$ cat src/rtl/decryption_counter_if.sv
// Control bundle between the AES-128 decryption sequencer and its datapath.
// The sequencer drives everything except start.
interface decryption_counter_if;
  logic        start;
  logic        kexp_start;
  logic        add_start;
  logic        ishift_start;
  logic        isub_start;
  logic        ikey_start;
  logic        imix_start;
  logic [31:0] key_RC;
  logic        mux1_sel;
  logic [1:0]  mux2_sel;
  logic [3:0]  round;
  logic        busy;
  logic        counter_done;

  modport master (
    output start,
    input  kexp_start, add_start, ishift_start, isub_start, ikey_start, imix_start,
    input  key_RC, mux1_sel, mux2_sel, round, busy, counter_done
  );

  modport slave (
    input  start,
    output kexp_start, add_start, ishift_start, isub_start, ikey_start, imix_start,
    output key_RC, mux1_sel, mux2_sel, round, busy, counter_done
  );
endinterface

$ cat src/rtl/decryption_counter.sv
// AES-128 inverse-cipher sequencer: a forward key-expansion pre-pass to reach round key 10,
// then inverse rounds. Every output is a register loaded from the current-state decode.
module decryption_counter #(
  parameter int NUM_ROUNDS = 10,  // only 10 (AES-128) is meaningful
  parameter int CNT_W      = 4
) (
  input logic                 clk,
  input logic                 reset_n,
  decryption_counter_if.slave bus
);

  typedef enum logic [3:0] {
    S_IDLE, S_KEXP, S_ADD0, S_ISHIFT, S_ISUB, S_IKEY, S_ADD, S_IMIX, S_FIN
  } state_t;

  typedef struct packed {
    logic        kexp;
    logic        add;
    logic        ishift;
    logic        isub;
    logic        ikey;
    logic        imix;
    logic [31:0] key_rc;
    logic        mux1;
    logic [1:0]  mux2;
    logic [3:0]  round;
    logic        busy;
    logic        done;
  } out_t;

  localparam logic [CNT_W-1:0] LAST_ROUND = CNT_W'(NUM_ROUNDS);
  localparam logic [CNT_W-1:0] LAST_KEXP  = CNT_W'(NUM_ROUNDS - 1);

  // Index 0 holds rcon[1]; the key schedule walks it forward, the inverse schedule backward.
  function automatic logic [7:0] rcon(input logic [CNT_W-1:0] idx);
    case (idx)
      4'd0:    rcon = 8'h01;
      4'd1:    rcon = 8'h02;
      4'd2:    rcon = 8'h04;
      4'd3:    rcon = 8'h08;
      4'd4:    rcon = 8'h10;
      4'd5:    rcon = 8'h20;
      4'd6:    rcon = 8'h40;
      4'd7:    rcon = 8'h80;
      4'd8:    rcon = 8'h1B;
      4'd9:    rcon = 8'h36;
      default: rcon = 8'h00;
    endcase
  endfunction

  state_t           state_q, state_d;
  logic [CNT_W-1:0] k_q, k_d;
  logic [CNT_W-1:0] c_q, c_d;
  out_t             out_q, out_d;

  // NOTE: sequential state uses non-blocking assignments so every register samples pre-edge values.
  always_ff @(posedge clk or negedge reset_n) begin
    if (!reset_n) begin
      state_q <= S_IDLE;
      k_q     <= '0;
      c_q     <= '0;
      out_q   <= '0;
    end else begin
      state_q <= state_d;
      k_q     <= k_d;
      c_q     <= c_d;
      out_q   <= out_d;
    end
  end

  // NOTE: every combinational output gets a default before the case, so no path infers a latch.
  always_comb begin
    state_d      = state_q;
    k_d          = k_q;
    c_d          = c_q;
    out_d        = '0;
    out_d.mux1   = out_q.mux1;
    out_d.mux2   = out_q.mux2;
    out_d.round  = 4'(c_q);

    unique case (state_q)
      S_IDLE: begin
        out_d.mux1 = 1'b0;
        out_d.mux2 = 2'b00;
        if (bus.start) state_d = S_KEXP;
      end
      S_KEXP: begin
        out_d.kexp   = 1'b1;
        out_d.key_rc = {rcon(k_q), 24'h0};
        out_d.busy   = 1'b1;
        k_d          = k_q + 1'b1;
        if (k_q == LAST_KEXP) begin
          k_d     = '0;
          state_d = S_ADD0;
        end
      end
      S_ADD0: begin
        out_d.add  = 1'b1;
        out_d.mux1 = 1'b0;
        out_d.mux2 = 2'b00;
        out_d.busy = 1'b1;
        c_d        = CNT_W'(1);
        state_d    = S_ISHIFT;
      end
      S_ISHIFT: begin
        // The round-state source is chosen once per round, when InvShiftRows fires.
        out_d.ishift = 1'b1;
        out_d.mux1   = 1'b1;
        out_d.mux2   = (c_q == LAST_ROUND) ? 2'b10 : 2'b01;
        out_d.busy   = 1'b1;
        state_d      = S_ISUB;
      end
      S_ISUB: begin
        out_d.isub = 1'b1;
        out_d.busy = 1'b1;
        state_d    = S_IKEY;
      end
      S_IKEY: begin
        out_d.ikey   = 1'b1;
        out_d.key_rc = {rcon(LAST_ROUND - c_q), 24'h0};
        out_d.busy   = 1'b1;
        state_d      = S_ADD;
      end
      S_ADD: begin
        out_d.add  = 1'b1;
        out_d.busy = 1'b1;
        state_d    = (c_q == LAST_ROUND) ? S_FIN : S_IMIX;
      end
      S_IMIX: begin
        out_d.imix = 1'b1;
        out_d.busy = 1'b1;
        c_d        = c_q + 1'b1;
        state_d    = S_ISHIFT;
      end
      S_FIN: begin
        // Plaintext-valid cycle: everything else already back at its idle value.
        out_d.done  = 1'b1;
        out_d.mux1  = 1'b0;
        out_d.mux2  = 2'b00;
        out_d.round = 4'd0;
        c_d         = '0;
        k_d         = '0;
        state_d     = S_IDLE;
      end
      default: state_d = S_IDLE;
    endcase
  end

  assign bus.kexp_start   = out_q.kexp;
  assign bus.add_start    = out_q.add;
  assign bus.ishift_start = out_q.ishift;
  assign bus.isub_start   = out_q.isub;
  assign bus.ikey_start   = out_q.ikey;
  assign bus.imix_start   = out_q.imix;
  assign bus.key_RC       = out_q.key_rc;
  assign bus.mux1_sel     = out_q.mux1;
  assign bus.mux2_sel     = out_q.mux2;
  assign bus.round        = out_q.round;
  assign bus.busy         = out_q.busy;
  assign bus.counter_done = out_q.done;

endmodule

$ cat src/flat_wrapper.sv
// flat-port wrapper written by rule: the top's interface ports become plain ports
module decryption_counter_flat 
#(
  parameter int NUM_ROUNDS = 10,                                    
  parameter int CNT_W      = 4
)
  (clk, reset_n, bus_start, bus_kexp_start, bus_add_start, bus_ishift_start, bus_isub_start, bus_ikey_start, bus_imix_start, bus_key_RC, bus_mux1_sel, bus_mux2_sel, bus_round, bus_busy, bus_counter_done);
  decryption_counter_if bus_i ();
  input logic clk;
  input logic reset_n;
  input wire logic [$bits(bus_i.start)-1:0] bus_start;
  output wire logic [$bits(bus_i.kexp_start)-1:0] bus_kexp_start;
  output wire logic [$bits(bus_i.add_start)-1:0] bus_add_start;
  output wire logic [$bits(bus_i.ishift_start)-1:0] bus_ishift_start;
  output wire logic [$bits(bus_i.isub_start)-1:0] bus_isub_start;
  output wire logic [$bits(bus_i.ikey_start)-1:0] bus_ikey_start;
  output wire logic [$bits(bus_i.imix_start)-1:0] bus_imix_start;
  output wire logic [$bits(bus_i.key_RC)-1:0] bus_key_RC;
  output wire logic [$bits(bus_i.mux1_sel)-1:0] bus_mux1_sel;
  output wire logic [$bits(bus_i.mux2_sel)-1:0] bus_mux2_sel;
  output wire logic [$bits(bus_i.round)-1:0] bus_round;
  output wire logic [$bits(bus_i.busy)-1:0] bus_busy;
  output wire logic [$bits(bus_i.counter_done)-1:0] bus_counter_done;
  assign bus_i.start = bus_start;
  assign bus_kexp_start = bus_i.kexp_start;
  assign bus_add_start = bus_i.add_start;
  assign bus_ishift_start = bus_i.ishift_start;
  assign bus_isub_start = bus_i.isub_start;
  assign bus_ikey_start = bus_i.ikey_start;
  assign bus_imix_start = bus_i.imix_start;
  assign bus_key_RC = bus_i.key_RC;
  assign bus_mux1_sel = bus_i.mux1_sel;
  assign bus_mux2_sel = bus_i.mux2_sel;
  assign bus_round = bus_i.round;
  assign bus_busy = bus_i.busy;
  assign bus_counter_done = bus_i.counter_done;
  decryption_counter #(.NUM_ROUNDS(NUM_ROUNDS), .CNT_W(CNT_W)) u_core (.clk(clk), .reset_n(reset_n), .bus(bus_i));
endmodule
$ cat config.mk
export PLATFORM = asap7
export DESIGN_NAME = decryption_counter_flat
export DESIGN_NICKNAME = d
export VERILOG_FILES = /design/src/rtl/decryption_counter_if.sv /design/src/rtl/decryption_counter.sv /design/src/flat_wrapper.sv
export SDC_FILE = /design/constraint.sdc
export NUM_CORES = 1
export LEC_CHECK = 0
export ABC_AREA = 1
export BUFFER_PORTS_ARGS = -buffer_cell BUFx2_ASAP7_75t_R
export CAP_MARGIN = 20
export CORE_MARGIN = 1.5
export CORE_UTILIZATION = 59
export CORNER = TC
export CTS_CLUSTER_SIZE = 20
export DETAILED_ROUTE_END_ITERATION = 8
export GPL_TIMING_DRIVEN = 0
export PLACE_DENSITY = 0.87
export RECOVER_POWER = 50
export SLEW_MARGIN = 20
export SYNTH_ARGS = -nofsm -noshare
export SYNTH_HDL_FRONTEND = slang
export SYNTH_SLANG_ARGS = --single-unit
$ cat constraint.sdc
# times in ps, capacitances in fF
create_clock -name clk -period 650 [get_ports clk]
set_clock_uncertainty 5 [all_clocks]
set_input_delay 0 -clock clk [delete_from_list [all_inputs] [get_ports clk]]
set_output_delay 0 -clock clk [all_outputs]
set_load 2 [all_outputs]
# --- After elaboration in Yosys (flattened, before gate mapping) ---
# Memories as Yosys holds them, arrays and structs flattened.
# Cells that the tools add are included.
word_totals:
  rom_bits: 256
  out_inout_bits: 47
  elab_cells: 60
  in_bits: 3
  n_memories: 2
  regBits: 59
memory_table:
  columns: ["memory", "words", "word_bits", "read_ports", "rd_clocked_by_memory_dff", "write_ports", "line", "text"]
  rows:
  - ["(name not given)", 16, 8, 1, 0, 0, "decryption_counter.sv:36", "case (idx)"]
  - ["(name not given)", 16, 8, 1, 0, 0, "decryption_counter.sv:36", null]
op_classes:
  mux: 19
  n_reduce_logical: 9
  n_eq_ne: 12
  add_sub_neg: 3
ops:
  columns: ["op", "n"]
  rows:
  - ["one-hot mux 32 bit (2 select lines)", 1]
  - ["one-hot mux 4 bit (7 select lines)", 1]
  - ["2-to-1 mux 4 bit", 5]
  - ["== test 4 x 3 -> 1 bit, second input constant", 4]
  - ["== test 4 bit, second input constant", 3]
  - ["one-hot mux 4 bit (3 select lines)", 1]
  - ["adder 4 x 1 -> 4 bit, second input constant", 2]
  - ["== test 4 x 2 -> 1 bit, second input constant", 2]
  - ["2-to-1 mux 1 bit", 8]
  - ["one-hot mux 4 bit (2 select lines)", 1]
  - ["OR reduction 7 bit", 1]
  - ["one-hot mux 3 bit (2 select lines)", 1]
  - ["== test 4 x 1 -> 1 bit, second input constant", 1]
  - ["zero test 4 bit", 1]
  - ["nonzero test 2 bit", 2]
  - ["OR reduction 2 bit", 2]
  - ["subtractor 4 bit, first input constant", 1]
  - ["nonzero test 3 bit", 1]
  - ["OR reduction 3 bit", 1]
  - ["2-to-1 mux 2 bit", 1]
  - ["!= test 2 x 1 -> 1 bit, second input constant", 1]
  - ["!= test 2 bit, second input constant", 1]
  - ["AND reduction 2 bit", 1]

# --- Logic depth before layout (Yosys ltp) ---
# Gate-level depths: netlist (run 1).
depth:
  word_depth: 3
  ltp_mapped: 7
  mapped_depth_nobuf: 6

# --- Worst setup path before layout (run 1) ---
# OpenSTA, ideal clock, no wires.
synth_path:
  path_kind: "reg-to-reg"
  from: "register u_core.state_q[1]"
  to: "register u_core.k_q[2]"
  stages_incl_launch_ff: 7
  t_arrival_ps: 208.9
  slack_ps: 416.1
  t_required_ps: 625.0
  setup_ps: 20.0
  n_path_buf: 1
  synth_period_minus_slack_ps: 233.9
  path_cell_list: "DFFASRHQNx1 NAND2x1 INVx1 AND3x1 BUFx6f AO21x1 NOR2x1"
synth_via:
  elab_chain_len: 2
  elab_cells_between_ends: 4
  cone_classes: "2 x eq/ne; 1 x mux; 1 x reduce/logical"
synth_rtl:
  columns: ["item", "line", "text"]
  rows:
  - ["start, declared", "decryption_counter.sv:51", "state_t state_q, state_d;"]
  - ["start signal, assigned", "decryption_counter.sv:64", "state_q <= state_d;"]
  - ["== test 4 bit / == test 4 x 1 -> 1 bit (equally long branches)", "decryption_counter.sv:81", "unique case (state_q)"]
  - ["one-hot mux 4 bit (2 select lines) / nonzero test 2 bit (equally long branches)", null, null]
  - ["end signal, assigned", "decryption_counter.sv:65", "k_q <= k_d;"]
  - ["end, declared", "decryption_counter.sv:52", "logic [CNT_W-1:0] k_q, k_d;"]
# Parallel ways exist; a longest one is shown, timed or not.
# A chain may end at the register's enable or synchronous reset.

# --- Worst setup path in the final report (run 1) ---
# Ends and elaborated chain as after synthesis.

==> impl_metrics.ini, run 1 <==
[outcome]
status = complete, no violations

[route]
drt-initial-drc-count = 19
first_pass_iters = 2
wl_um = 504
viasPerCell = 5.232
via_count = 1936
ant_nets = 0
wire_per_inst_um = 1.362
drc = 0

[timing]
finalCritPeriodShare = 0.3956
worstMarginPinSlew_ps = 151.8
min_period_ps = 257.1
fmax_ghz = 3.889
maxSlewHeadroom = 0.5255
setup_viol = 0
rsz0062_at_grt = no
slew_viol_final = 0
tns_ps = 0
finalHoldViolCount = 0

[place]
port_buffers = 25
place_congestion = 0.4809
hpwl_um = 413.2
dp_cells = 358

[layout]
final_cell_mix = BUFx2, INVx1, DFFASRHQNx1, TIEHIx1, TIELOx1
final_cells = 370
mostFrequentLayoutCell = BUFx2
regArea_sq_um = 13.27
area_growth_syn_to_layout_pct = 23.34
antenna_cells = 0
drive_gt1_frac = 0.2844
multi_input_area_sq_um = 11.71
finalNetCount = 322
fillCellCount = 266

[global_routing]
grt_pass1_wl_um = 826
grt_pass1_vias = 1813
grt_max_degree = 36
grt_overflow_total = 0
grtUsageTotal = 0.06392

[clock_tree]
clockRootBuffer = BUFx2
cts_hold_buf = 4
cts.repair.resized = 0
clock_sinks = 35
path_clk_slew_ps = 32
ctsLongestPathBuffers = 2
cts_tree = done
cts_setup_buffers = 0
clk_latency_ps = 53
htree_levels = 2
cts_made_buffers = 5

[die]
dieArea_sq_um = 101.4
io_pins = 50
die_h_um = 10.07
rows = 25
design.core.area_sq_um = 47.39
initial_utilization = 0.6222
die_x_um = 10.07

[logic_synthesis]
ys_seq_area_frac = 0.4500
mappedNetlistArea_sq_um = 29.48
yosys_warnings = 1
syn-instance-count = 226
syn_area_per_cell_sq_um = 0.1304
ys_ff_latch = 35
synth_cell_types = 28

[worst_setup_path]
path_class = reg2reg
setup.worst_path.start_class = register
end_kind = register
arrival_ps = 287
path_max_fanout = 5
crit_required_ps = 680

[pwr]
leakagePower_nw = 31.01
power.density_nw_per_um2 = 2434
ir_worst_vdd_mv = 0.8132

[hold_path]
hp-class = in2reg

[run]
cap_violations = 0
==> sequential cells by signal (all words and copies together), names as in the netlist, 2 cells and up <==
name,cells
u_core.bus.mux2_sel,2
u_core.state_q,4
u_core.c_q,4
u_core.k_q,4
u_core.bus.round,4
u_core.bus.key_RC,8
==> Yosys cell counts <==
cell type / n / area (sq um)
NOR3x1: 1 / 0.1604
XOR2x2: 2 / 0.3208
OR3x1: 8 / 0.6998
AND3x1: 9 / 0.7873
AND2x4: 1 / 0.1458
NOR2x1: 21 / 1.837
INVx2: 2 / 0.1166
NAND2x1: 23 / 2.012
AND2x2: 6 / 0.5249
AO32x1: 1 / 0.1166
BUFx3: 4 / 0.3499
NAND2x2: 6 / 0.8748
DFFASRHQNx1: 35 / 13.27
XNOR2x2: 1 / 0.1604
AOI21x1: 1 / 0.1166
AO21x1: 8 / 0.6998
OAI22x1: 6 / 0.8748
BUFx2: 25 / 1.823
OA21x2: 3 / 0.3062
NOR2x2: 2 / 0.2916
TIELOx1: 1 / 0.04374
AND4x1: 2 / 0.2041
INVx1: 42 / 1.837
TIEHIx1: 1 / 0.04374
OAI21x1: 11 / 1.283
BUFx6f: 2 / 0.2916
AO22x1: 1 / 0.1312
NAND3x1: 1 / 0.1604
==> critical path, stage by stage, from the launching register on <==
cell	delay, ps
DFFASRHQNx1	90
NAND2x1	45
INVx1	22
AND3x1	22
BUFx6f	18
AO21x1	24
NOR2x1	11
==> cell families (layout without fill, tap and decap cells) <==
kind of cell / Yosys count / in the layout / synth area share
AO/OA/AOI/OAI: 31 / 31 / 0.1197
XOR/XNOR: 3 / 3 / 0.01632
buffers and inverters: 75 / 112 / 0.1499
flip-flops: 35 / 35 / 0.4500
other: 2 / 59 / 0.002967
AND/OR/NAND/NOR: 80 / 80 / 0.2611
==> report_power, final <==
group          total, mW  internal (mW)  switching [mW]
Sequential        0.0395         0.0395               0
Clock             0.0412         0.0200          0.0212
Combinational    0.00782        0.00241         0.00539
==> area by class of cell <==
type / instances / share of cell area
timing repair buffer: 29 / 0.05814
clock buffer: 7 / 0.02045
buffer: 31 / 0.06776
inverter: 44 / 0.05373
tie: 59 / 0.07097
tap: 50 / 0.04010
multi-input combinational: 114 / 0.3220
clock inverter: 1 / 0.002005
sequential: 35 / 0.3649
==> path summary, 6_finish.rpt <==
kind / from / to / slack (ps) / cells after the start
min in group asynchronous: reset_n / u_core.bus.round[2] / 11 / 4
min reg2reg: u_core.bus.mux2_sel[0] / u_core.bus.mux2_sel[0] / 50 / 1
max reg2reg: u_core.state_q[1] / u_core.k_q[2] / 393 / 6
max: u_core.state_q[1] / u_core.k_q[2] / 393 / 6
min: bus_start / u_core.state_q[1] / 5 / 6
max in group asynchronous: reset_n / u_core.bus.mux2_sel[1] / 591 / 4
==> per-stage QoR <==
stage | setup slack (ps) | total power, mW | cell area, sq um | hold WS, ps | utilization
floorplan | 416.1 | 0.04656 | 31.97 | -26.16 | -
global placement | 401.1 | 0.04793 | 35.25 | 26.09 | 0.7440
detailed placement | 397.5 | 0.04794 | 35.25 | 26.48 | 0.7440
CTS | 394.6 | 0.08842 | 36.36 | 4.885 | 0.7674
global route | 386.4 | 0.09180 | 36.36 | 4.256 | 0.7674
finish | 392.9 | 0.08850 | 36.36 | 5.187 | 0.7674
==> layer usage <==
metal  global-route usage  up-vias  wire (um)
M1                      -      790          -
M5                0.02043        0         18
M6                      0        0          0
M2                 0.1301      978        174
M3                 0.1350      135        260
M7                      0        -          0
M4                0.02458       33         51
No activity file was read; power rests on OpenSTA's default activity.
==> inputs of run 2 (changes only) <==
--- a/config.mk
+++ b/config.mk
@@ -9,12 +9,12 @@
 export BUFFER_PORTS_ARGS = -buffer_cell BUFx2_ASAP7_75t_R
 export CAP_MARGIN = 20
 export CORE_MARGIN = 1.5
-export CORE_UTILIZATION = 59
+export CORE_UTILIZATION = 55
 export CORNER = TC
 export CTS_CLUSTER_SIZE = 20
 export DETAILED_ROUTE_END_ITERATION = 8
 export GPL_TIMING_DRIVEN = 0
-export PLACE_DENSITY = 0.87
+export PLACE_DENSITY = 0.82
 export RECOVER_POWER = 50
 export SLEW_MARGIN = 20
 export SYNTH_ARGS = -nofsm -noshare
==> constraint.sdc (replaced) <==
# times in ps, capacitances in fF
create_clock -name clk -period 240 [get_ports clk]
set_clock_uncertainty 5 [all_clocks]
set_input_delay 0 -clock clk [delete_from_list [all_inputs] [get_ports clk]]
set_output_delay 0 -clock clk [all_outputs]
set_load 2 [all_outputs]
==> run 2 against run 1 <==
  * Combinational power increased to 2.7 times the previous value
  * Largest cell class unchanged
  * Core utilization fell by 4.1 points
  * Via count rose by 1.7%
  * Count of clock-buffer cells in the layout is 1 higher
  * Worst hold slack better by 0.97 ps
==> impl_metrics.ini, run 2 (synthesis results as in run 1) <==
[die]
io_pins = 50
die_h_um = 10.32
dieArea_sq_um = 106.5
die_x_um = 10.32
rows = 26
initial_utilization = 0.5761
design.core.area_sq_um = 51.18

[clock_tree]
clockRootBuffer = BUFx2
clock_sinks = 35
path_clk_slew_ps = 30
clk_latency_ps = 51
htree_levels = 2
cts_made_buffers = 5
cts_tree = done
ctsLongestPathBuffers = 2

[timing]
fmax_ghz = 4.268
rsz0062_at_grt = yes
min_period_ps = 234.3
setup_viol = 0
maxSlewHeadroom = 0.5016
worstMarginPinSlew_ps = 159.5
tns_ps = 0
worst_slack_ps = 5.684
slew_viol_final = 0
finalCritPeriodShare = 0.9763
whs_ps = 6.157
finalHoldViolCount = 0

[route]
drc = 0
ant_nets = 0
first_pass_iters = 2
wire_per_inst_um = 1.291
wl_um = 492
drt-initial-drc-count = 48
via_count = 1968
viasPerCell = 5.165

[layout]
finalNetCount = 331
final_area_sq_um = 37.16
final_cell_mix = BUFx2, INVx1, DFFASRHQNx1, TIEHIx1, TIELOx1
largest_reg_flops = 8
antenna_cells = 0
drive_gt1_frac = 0.3040
area_growth_syn_to_layout_pct = 26.06
fillCellCount = 304
mostFrequentLayoutCell = BUFx2

[worst_setup_path]
end_kind = register
path_max_fanout = 5
r2r_slack_ps = 6
slowest_stage = DFFASRHQNx1
crit_path_end = u_core.k_q[2]
rr_worst_depth = 6
critPathMaxStageDelay_ps = 77
path_class = reg2reg
setup.worst_path.start_class = register
crit_required_ps = 270
crit_start = u_core.state_q[1]
arrival_ps = 265
cp_cell_sequence = NAND2x1, INVx1, AND3x1, BUFx6f, AO21x1, NOR2x1
r2r_start = u_core.state_q[1]
r2r-end = u_core.k_q[2]

[place]
hpwl_um = 399.5
port_buffers = 25
place_congestion = 0.4814
pre_cts_slack_ps = -9.900
placement.cell_area_sq_um = 35.31

[global_routing]
grtUsageTotal = 0.05855
grt_pass1_vias = 1764
grt_overflow_total = 0
grt_pass1_wl_um = 821
grt_max_degree = 36

[pwr]
comb_power_share = 0.091
p_sw_frac = 0.2972
finalPower_uw = 228.0
ir_worst_vdd_mv = 1.878
intPower_uw = 160.2
power.density_nw_per_um2 = 6134
power_frac_seq = 0.469
leakagePower_nw = 32.85
pwr-share-clk = 0.439
p_switching_uw = 67.76

[run]
cap_violations = 0

[hold_path]
hp-class = in2async

[outcome]
status = complete, no violations
## run 2: changes by cell type in the layout (fill, tap and decap cells not counted)
cell and delta:
BUFx2 +2, BUFx3 +8, BUFx8 -1, BUFx6f +1, INVx3 -1
## run 2: power groups by stage
| stage | Sequential (mW) | Clock [mW] | Combinational, mW |
|---|---|---|---|
| 4_1_cts | 0.107 | 0.101 | 0.0201 |
| 2_1_floorplan | 0.111 | 0 | 0.0153 |
| 3_5_place_dp | 0.111 | 0 | 0.0191 |
| 3_3_place_gp | 0.111 | 0 | 0.0190 |
| 5_1_grt | 0.107 | 0.107 | 0.0225 |
| 6_report | 0.107 | 0.100 | 0.0208 |
## run 2: per-stage QoR
step | util | cells
after global placement | 0.6900 | 360
after CTS | 0.7182 | 377
after global routing | 0.7262 | 381
after floorplan | - | 283
after detailed placement | 0.6900 | 360
final | 0.7262 | 381
## run 2: cell type report
| class | instances | area, sq um | share of cell area |
|---|---|---|---|
| tie | 59 | 2.581 | 0.06944 |
| timing repair buffer | 38 | 2.960 | 0.07964 |
| clock buffer | 8 | 0.7144 | 0.01922 |
| sequential | 35 | 13.27 | 0.3570 |
| buffer | 31 | 2.464 | 0.06630 |
| inverter | 44 | 1.954 | 0.05257 |
| tap | 52 | 1.516 | 0.04080 |
| multi-input combinational | 114 | 11.71 | 0.3150 |
## run 2: timing repair
| item | in CTS | in global routing |
|---|---|---|
| setup buffers | 5 | 4 |
| cloned | 0 | 0 |
| setup endpoints to repair | 13 | 3 |
| hold buffers | 4 | 0 |
| pin swaps | 0 | 1 |
| gates resized for setup | 0 | 0 |
| hold endpoints to repair | 37 | 0 |
## run 2: layer usage
metal	global-route usage	vias up	part of all wire	wire [um]
M4	0.01897	36	0.083	41
M5	0.02538	0	0.043	21
M2	0.1201	1018	0.35	173
M3	0.1200	106	0.52	255
M6	0	0	0	0
M1	-	808	-	-
M7	0	-	0	0
## run 2: worst max-delay path, delay by kind of cell, from the launching register on
family                 cells  cell delay, ps
DFF                        1              77
and+or+nand+nor            3              72
buffers and inverters      2              41
AOI/OAI and AO/OA          1              23
## run 2: worst min-delay path by stage
stage	startpoint	to	slack (ps)	cells after the start
after floorplan	reset_n	u_core.bus.add_start	-26	0
after global placement	reset_n	u_core.bus.ishift_start	26	1
after detailed placement	reset_n	u_core.bus.ishift_start	26	1
after CTS	bus_start	u_core.state_q[1]	7	6
after global routing	bus_start	u_core.state_q[1]	5	6
final	reset_n	u_core.state_q[2]	6	4
==> inputs of run 3 (changes only) <==
--- a/config.mk
+++ b/config.mk
@@ -5,7 +5,7 @@
 export SDC_FILE = /design/constraint.sdc
 export NUM_CORES = 1
 export LEC_CHECK = 0
-export ABC_AREA = 1
+export ABC_AREA = 0
 export BUFFER_PORTS_ARGS = -buffer_cell BUFx2_ASAP7_75t_R
 export CAP_MARGIN = 20
 export CORE_MARGIN = 1.5
==> run 3 against run 2 <==
  * The run now ends with setup timing unresolved
  * Cell count shrank 2.6%
  * Area after synthesis fell by 0.99%
  * Sequential power is 140% higher
  * Critical endpoint is now u_core.bus.key_RC[31]
  * Largest power group is now combinational logic
==> impl_metrics.ini, run 3 <==
[outcome]
status = finished with violations
violations = setup timing

[place]
placement.cell_area_sq_um = 35.04
hpwl_um = 413.1
pre_cts_slack_ps = -10.01
port_buffers = 25
dp_cells = 350
place_congestion = 0.4943

[logic_synthesis]
yosysMostFrequentCell = INVx1
ys_seq_area_frac = 0.4545
synth_top_area_frac = 0.4545
synth_cell_types = 40
synth_common_cells = INVx1, DFFASRHQNx1, BUFx2, AND2x2, AO21x1
syn_area_per_cell_sq_um = 0.1351
ys_ff_latch = 35
synth_ff_type = DFFASRHQNx1
yosys_warnings = 1
mappedNetlistArea_sq_um = 29.19
syn-instance-count = 216
synth_top_area_cell = DFFASRHQNx1
yosys-top-cells-area = DFFASRHQNx1, BUFx2, INVx1
async_flop_share = 1.000

[clock_tree]
cts_tree = done
cts_made_buffers = 5
clk_latency_ps = 51
clockRootBuffer = BUFx2
clock_sinks = 35
htree_levels = 2
path_clk_slew_ps = 31
ctsLongestPathBuffers = 2

[global_routing]
grt_pass1_wl_um = 914
grt_pass1_vias = 1935
grtUsageTotal = 0.06517
grt_overflow_total = 0
grt_max_degree = 36

[route]
wl_um = 575
ant_nets = 0
drt-initial-drc-count = 49
wire_per_inst_um = 1.550
via_count = 2200
drc = 0
viasPerCell = 5.930
first_pass_iters = 2

[worst_setup_path]
arrival_ps = 275
crit_required_ps = 269
cp_cell_sequence = INVx1, BUFx3, AND4x2, AND2x4, AO32x2
critPathMaxStageDelay_ps = 79
slowest_stage = DFFASRHQNx1
crit_start = u_core.state_q[0]
r2r_start = u_core.state_q[0]
path_max_fanout = 7
setup.worst_path.start_class = register
path_class = reg2reg
end_kind = register

[die]
design.core.area_sq_um = 50.80
dieArea_sq_um = 105.8
io_pins = 50
rows = 26
die_x_um = 10.28
initial_utilization = 0.5746
die_h_um = 10.28

[pwr]
leakagePower_nw = 27.22
finalPower_uw = 895.7
pwr-share-clk = 0.119
power_frac_seq = 0.286
p_switching_uw = 358.3
p_sw_frac = 0.4000
intPower_uw = 537.4
ir_worst_vdd_mv = 5.608
comb_power_share = 0.595
power.density_nw_per_um2 = 24070

[layout]
final_cell_mix = BUFx2, INVx1, DFFASRHQNx1, TIEHIx1, TIELOx1
mostFrequentLayoutCell = BUFx2
finalNetCount = 322
largest_reg_flops = 8
antenna_cells = 0
drive_gt1_frac = 0.4075
final_cells = 371
final_area_sq_um = 37.21
area_growth_syn_to_layout_pct = 27.47

[timing]
maxSlewHeadroom = 0.5341
finalCritPeriodShare = 1.026
setup_viol = 11
finalHoldViolCount = 0
rsz0062_at_grt = yes
fmax_ghz = 4.062
worst_slack_ps = -6.186
min_period_ps = 246.2
worstMarginPinSlew_ps = 149.1
slew_viol_final = 0

[hold_path]
hp-class = in2reg
hp-start = bus_start

[run]
cap_violations = 0
[run 3: path summary, 6_finish.rpt]
| kind | to | slack, ps | cells after the start |
|---|---|---|---|
| setup / recovery | u_core.bus.key_RC[31] | -6 | 5 |
| hold / removal | u_core.state_q[1] | 12 | 4 |
| setup reg to reg | u_core.bus.key_RC[31] | -6 | 5 |
| hold reg to reg | u_core.bus.mux1_sel | 54 | 1 |
| max in group asynchronous | u_core.bus.busy | 184 | 4 |
| min in group asynchronous | u_core.c_q[2] | 13 | 4 |
[run 3: power groups by stage]
stage / Sequential, mW / Combinational (mW) / Clock (mW)
floorplan: 0.259 / 0.408 / 0
global placement: 0.262 / 0.484 / 0
detailed placement: 0.263 / 0.489 / 0
CTS: 0.257 / 0.517 / 0.107
global route: 0.259 / 0.553 / 0.112
finish: 0.256 / 0.533 / 0.107
[run 3: kinds of logic (layout without fill, tap and decap cells)]
| family | after synthesis | count (layout) | synth area share |
|---|---|---|---|
| buf+inv | 75 | 121 | 0.1558 |
| simple gates | 56 | 56 | 0.1853 |
| compound gates | 44 | 44 | 0.1793 |
| flops | 35 | 35 | 0.4545 |
| xor+xnor | 4 | 4 | 0.02198 |
| other cells | 2 | 59 | 0.002997 |
[run 3: final cells by class]
type	instances	area (sq um)
tie	59	2.581
clock buffer	7	0.7436
buffer	36	2.756
multi-input combinational	104	11.53
fill	277	13.59
sequential	35	13.27
tap	52	1.516
timing repair buffer	39	3.003
inverter	39	1.808
[run 3: timing repair]
action / 4_1_cts / 5_1_grt
hold buffers: 3 / 0
pin swaps: 4 / 4
resized for setup: 2 / 1
endpoints found under the setup margin: 13 / 19
setup buffers: 7 / 4
endpoints found under the hold margin: 35 / 0
[run 3: through the flow]
stage | util | hold slack, ps | setup TNS, ps
floorplan | - | -26.16 | 0
global placement | 0.6897 | 26.22 | -64.01
detailed placement | 0.6897 | 26.81 | -72.33
CTS | 0.7253 | 9.727 | -0.3977
global route | 0.7325 | 7.837 | -115.4
finish | 0.7325 | 12.03 | -45.79
[run 3: worst max-delay path: cells and delay by family, from the launching register on]
family / cells / cell delay (ps)
buf+inv: 2 / 49
compound gates: 1 / 28
flops: 1 / 79
simple gates: 2 / 67
[run 3: routing by layer]
layer | GRT usage | wire (um)
M3 | 0.1328 | 291
M4 | 0.02381 | 63
M2 | 0.1337 | 195
M7 | 0 | 0
M5 | 0.02731 | 25
M6 | 0 | 0
